**src/rtl/iir_recursive_mac.sv**
```systemverilog
// Recursive all-pole Q16.16 filter, y[n] = x[n] - sum_k c[k]*y[n-1-k], using one shared multiplier.
// Optional output/feedback clamping is enabled by defining SATURATE_EN.
module iir_recursive_mac #(
   parameter int DATA_W = 32,
   parameter int FRAC   = 16,
   parameter int ORDER  = 2
) (
   input  logic              clk,
   input  logic              rst,
   input  logic [DATA_W-1:0] in_data,
   input  logic              in_valid,
   output logic              in_ready,
   output logic [DATA_W-1:0] out_data,
   output logic              out_valid,
   input  logic              out_ready,
   input  logic              coef_we,
   input  logic [2:0]        coef_addr,
   input  logic [DATA_W-1:0] coef_wdata
);

   localparam int ACC_W = 2 * DATA_W;

   typedef enum logic [1:0] {
      IDLE = 2'd0,
      MAC  = 2'd1,
      OUT  = 2'd2
   } state_t;

   state_t                   state_r;
   logic        [ACC_W-1:0]  acc_r;
   logic        [2:0]        k_r;
   logic        [DATA_W-1:0] coef_r [ORDER];
   logic        [DATA_W-1:0] hist_r [ORDER];
   logic        [DATA_W-1:0] coef_sel_s;
   logic        [DATA_W-1:0] hist_sel_s;
   logic signed [ACC_W-1:0]  prod_s;

   // Drops the fractional bits of the accumulator; overflow either wraps or clamps.
   function automatic logic [DATA_W-1:0] scale_out(input logic [ACC_W-1:0] a);
`ifdef SATURATE_EN
      logic [DATA_W-FRAC:0] top;
      top = a[ACC_W-1:FRAC+DATA_W-1];
      if ((top == {(DATA_W-FRAC+1){1'b0}}) || (top == {(DATA_W-FRAC+1){1'b1}})) begin
         return a[FRAC+DATA_W-1:FRAC];
      end else if (a[ACC_W-1]) begin
         return {1'b1, {(DATA_W-1){1'b0}}};
      end else begin
         return {1'b0, {(DATA_W-1){1'b1}}};
      end
`else
      return a[FRAC+DATA_W-1:FRAC];
`endif
   endfunction

   // Selects the current tap's coefficient and history word for the shared multiplier.
   always_comb begin
      coef_sel_s = {DATA_W{1'b0}};
      hist_sel_s = {DATA_W{1'b0}};
      for (int i = 0; i < ORDER; i++) begin
         if (k_r == 3'(i)) begin
            coef_sel_s = coef_r[i];
            hist_sel_s = hist_r[i];
         end else begin
            coef_sel_s = coef_sel_s;
            hist_sel_s = hist_sel_s;
         end
      end
   end

   assign prod_s = signed'({{DATA_W{coef_sel_s[DATA_W-1]}}, coef_sel_s})
                 * signed'({{DATA_W{hist_sel_s[DATA_W-1]}}, hist_sel_s});

   // Control FSM with coefficient storage, history and registered stream outputs.
   always_ff @(posedge clk or negedge rst) begin
      if (!rst) begin
         state_r   <= IDLE;
         acc_r     <= {ACC_W{1'b0}};
         k_r       <= 3'd0;
         out_data  <= {DATA_W{1'b0}};
         out_valid <= 1'b0;
         in_ready  <= 1'b1;
         for (int i = 0; i < ORDER; i++) begin
            coef_r[i] <= {DATA_W{1'b0}};
            hist_r[i] <= {DATA_W{1'b0}};
         end
      end else begin
         case (state_r)
            IDLE: begin
               // The write and an accept share this edge, so the new tap is seen by MAC.
               for (int i = 0; i < ORDER; i++) begin
                  if (coef_we && (coef_addr == 3'(i))) begin
                     coef_r[i] <= coef_wdata;
                  end
               end
               if (in_valid) begin
                  acc_r    <= {{(DATA_W-FRAC){in_data[DATA_W-1]}}, in_data, {FRAC{1'b0}}};
                  k_r      <= 3'd0;
                  in_ready <= 1'b0;
                  state_r  <= MAC;
               end
            end
            MAC: begin
               acc_r <= acc_r - prod_s;
               if (k_r == 3'(ORDER - 1)) begin
                  state_r <= OUT;
               end else begin
                  k_r <= k_r + 3'd1;
               end
            end
            OUT: begin
               if (!out_valid) begin
                  out_data  <= scale_out(acc_r);
                  out_valid <= 1'b1;
               end else if (out_ready) begin
                  // History moves only on the handshake so a stalled output leaves it intact.
                  for (int i = ORDER - 1; i > 0; i--) begin
                     hist_r[i] <= hist_r[i-1];
                  end
                  hist_r[0] <= out_data;
                  out_valid <= 1'b0;
                  in_ready  <= 1'b1;
                  state_r   <= IDLE;
               end
            end
            default: begin
               out_valid <= 1'b0;
               in_ready  <= 1'b1;
               state_r   <= IDLE;
            end
         endcase
      end
   end

endmodule

```
**config.mk**
```make
export PLATFORM = asap7
export DESIGN_NAME = iir_recursive_mac
export DESIGN_NICKNAME = d
export VERILOG_FILES = /design/src/rtl/iir_recursive_mac.sv
export SDC_FILE = /design/constraint.sdc
export NUM_CORES = 2
export LEC_CHECK = 0
export ABC_AREA = 0
export BUFFER_PORTS_ARGS = -buffer_cell BUFx4_ASAP7_75t_R
export CORE_MARGIN = 1.5
export CORE_UTILIZATION = 50
export CORNER = BC
export CTS_BUF_LIST = BUFx4_ASAP7_75t_R
export DETAILED_ROUTE_END_ITERATION = 10
export PLACE_DENSITY = 0.72
export SLEW_MARGIN = 20
export SYNTH_ARGS = -nofsm -noshare
export SYNTH_HDL_FRONTEND = slang
export SYNTH_SLANG_ARGS = --single-unit
```
**constraint.sdc**
```tcl
# times in ps, capacitances in fF
create_clock -name clk -period 1260 [get_ports clk]
set_input_delay 63 -clock clk [delete_from_list [all_inputs] [get_ports clk]]
set_output_delay 63 -clock clk [all_outputs]
set_load 5 [all_outputs]
```
==> metrics.yaml <==
synth_comb_area_leader: "adder cells"
worstSetupPathType: "reg -> reg"
io_pins: 106
tns_ps: 0
syn_to_final_growth_pct: 4.208
num_rows: 125
cp.arrival_ps: 1244
synth.area.top_cells: "FAx1, NAND2x1, DFFASRHQNx1, INVx1, XNOR2x2"
first_pass_iters: 4
crit_slowest_cell: "OAI22x1"
wl_m4_mm: 1.846
hold_viol: 0
grt_first_pass_wirelength_mm: 21.18
final_common_cell: "INVx1"
postSynthCellCount: 5140
gp_congestion: 0.6299
fin_nets: 6272
dpl_cell_area_um2: 594.4
finalCritPeriodShare_pct: 93.92
cts_root_buf: "BUFx4"
final_area_um2: 601.2
ys_warn_count: 1
yosys.area_share.xor_xnor_pct: 8.391
cts_tree: "done"
grt_usage_pct: 12.33
yosys.area_share.simple_pct: 21.36
synth-compound-area-share_pct: 8.714
n_antenna_cell: 0
layout_common_cells: "INVx1, NAND2x1, FAx1"
endpoint_kind: "flop"
final_antenna_net_count: 0
syn_avg_cell_area_um2: 0.1122
cts_inserted_buffers: 38
dr_total_vias: 39630
fin_skew_ps: 6.933
drc: 0
ys_seq_area_share_pct: 14.13
tightestPinTransition_ps: 294.2
insertion_delay_ps: 79
syn_area_um2: 576.9
fp.dieH_um: 36.97
grt-ovfl-total: 0
fp.dieW_um: 36.97
critical_path.startpoint_type: "flop"
initial_core_util_pct: 50.40
grt_pass1_vias: 38720
die_area_um2: 1367
hpwl_mm: 11.27
synth_fa_ha_area_share_pct: 31.81
cts_setup_buffers: 0
cts.sinks: 215
synth_seq_cells: 215
clock.fmax_mhz: 845.1
grt_max_degree: 106
cts.path.max_buffers: 3
min_path_type: "in -> reg"
post_drt_wl_per_cell_um: 2.410
drt_iter0_drc: 798
yosys.area.top_type_share_pct: 30.85
ctsResizeCount: 0
drive_gt1_share_pct: 17.96
finalCriticalPeriod_ps: 1183
vias_per_cell: 7.002
routed-wl-m3_mm: 7.450
cts_max_level: 2
max_cap_violations: 0
status: "completed"
cp_max_fo: 24
fillCellCount: 6121
crit_required_ps: 1320
slew_violations: 0
core_area_um2: 1145
port_buffers: 105
post-synth-top-area-cell: "FAx1"
finalSetupViolCount: 0
rsz0062_at_grt: "no"
wl_mm: 13.64
synth_cell_types: 40
relSlewSlack_pct: 8.066
cp_slowest_stage_delay_ps: 94
clk_pin_slew_worst_paths_ps: 15
m2Wirelength_mm: 3.893
## per-stage QoR
stage / util, % / std cells / worst slack (ps) / hold WS, ps
finish: 52.52 / 5659 / 76.66 / 5.138
global route: 52.52 / 5659 / 56.72 / 0.5429
CTS: 52.47 / 5655 / 107.6 / 0.1210
floorplan: - / 5354 / 297.2 / 37.21
detailed placement: 51.94 / 5588 / 116.9 / 39.81
global placement: 51.94 / 5588 / 131.9 / 39.09
## per-layer routing
| metal | GRT usage (%) | part of all wire [%] | vias up |
|---|---|---|---|
| M6 | 0.04093 | 0.044 | 6 |
| M7 | 0.06512 | 0.081 | - |
| M4 | 2.577 | 14 | 339 |
| M2 | 26.87 | 29 | 23340 |
| M1 | - | - | 12770 |
| M3 | 27.67 | 55 | 3164 |
| M5 | 2.448 | 3.2 | 10 |
## layout make-up
type / count / area [um2] / area share [%]
tie: 215 / 9.404 / 1.564
inverter: 1595 / 69.78 / 11.61
sequential: 215 / 81.50 / 13.56
multi-input combinational: 3063 / 405.8 / 67.50
clock buffer: 46 / 4.695 / 0.7809
timing repair buffer: 200 / 20.09 / 3.342
tap: 313 / 9.127 / 1.518
clock inverter: 12 / 0.7582 / 0.1261
## worst max-delay path: cells and delay by family (launching register included)
kind	cells	cell delay, ps
AO/OA/AOI/OAI	16	394
adder cells (fa/ha/maj)	6	269
AND/OR/NAND/NOR	4	193
flip-flops	1	85
buffers and inverters	4	83
XOR/XNOR	3	80
## cells in the mapped netlist (all sizes together)
master     number
AND2          143
AND3           31
AND4           11
AND5            2
AO21          113
AO211           1
AO22            8
AO221          25
AO32           27
AOI21          29
AOI22           3
BUF           266
DFFASRHQN     215
FA            872
INV          1595
MAJ            42
NAND2         954
NAND3           2
NOR2          129
OA21          116
OA211          11
OA22            9
OA222           3
OAI21          46
OAI22          56
OR2            89
OR3            39
OR4             2
TIEHI           1
XNOR2         186
XOR2          114
## cells by family (layout without fill, tap and decap cells)
group,count (synthesis),after routing
xor+xnor,300,300
buf+inv,1861,1853
fa+ha+maj,914,914
flops,215,215
compound gates,447,447
simple gates,1402,1402
other cells,1,215
## repair_timing
action,in CTS,in global routing
hold buffers,9,2
setup endpoints to repair,0,0
hold endpoints to repair,22,7
## state kept, by name, indices dropped and copies added (netlist names)
name and cells:
acc_r 48, coef_r 64, hist_r 64, in_ready 1, k_r 3, out_data 32, out_valid 1, state_r 2
## path summary, 6_finish.rpt
kind                       cells past startpoint  slack [ps]                startpoint                endpoint
setup / recovery                              33          77        k_r[2]$_DFFE_PN0P_   acc_r[40]$_DFFE_PN0P_
hold / removal                                 2           5            coef_wdata[29]  coef_r[61]$_DFFE_PN0P_
setup reg to reg                              33          77        k_r[2]$_DFFE_PN0P_   acc_r[40]$_DFFE_PN0P_
hold reg to reg                                1          38  out_data[30]$_DFFE_PN0P_  hist_r[62]$_DFFE_PN0P_
max in group asynchronous                      4        1075                       rst    in_ready$_DFFE_PN1P_
min in group asynchronous                      3          15                       rst  coef_r[26]$_DFFE_PN0P_
Power is left out: the tool's default activity adds up to more than one toggle a clock period on the data nets, which glitch-free logic cannot reach.
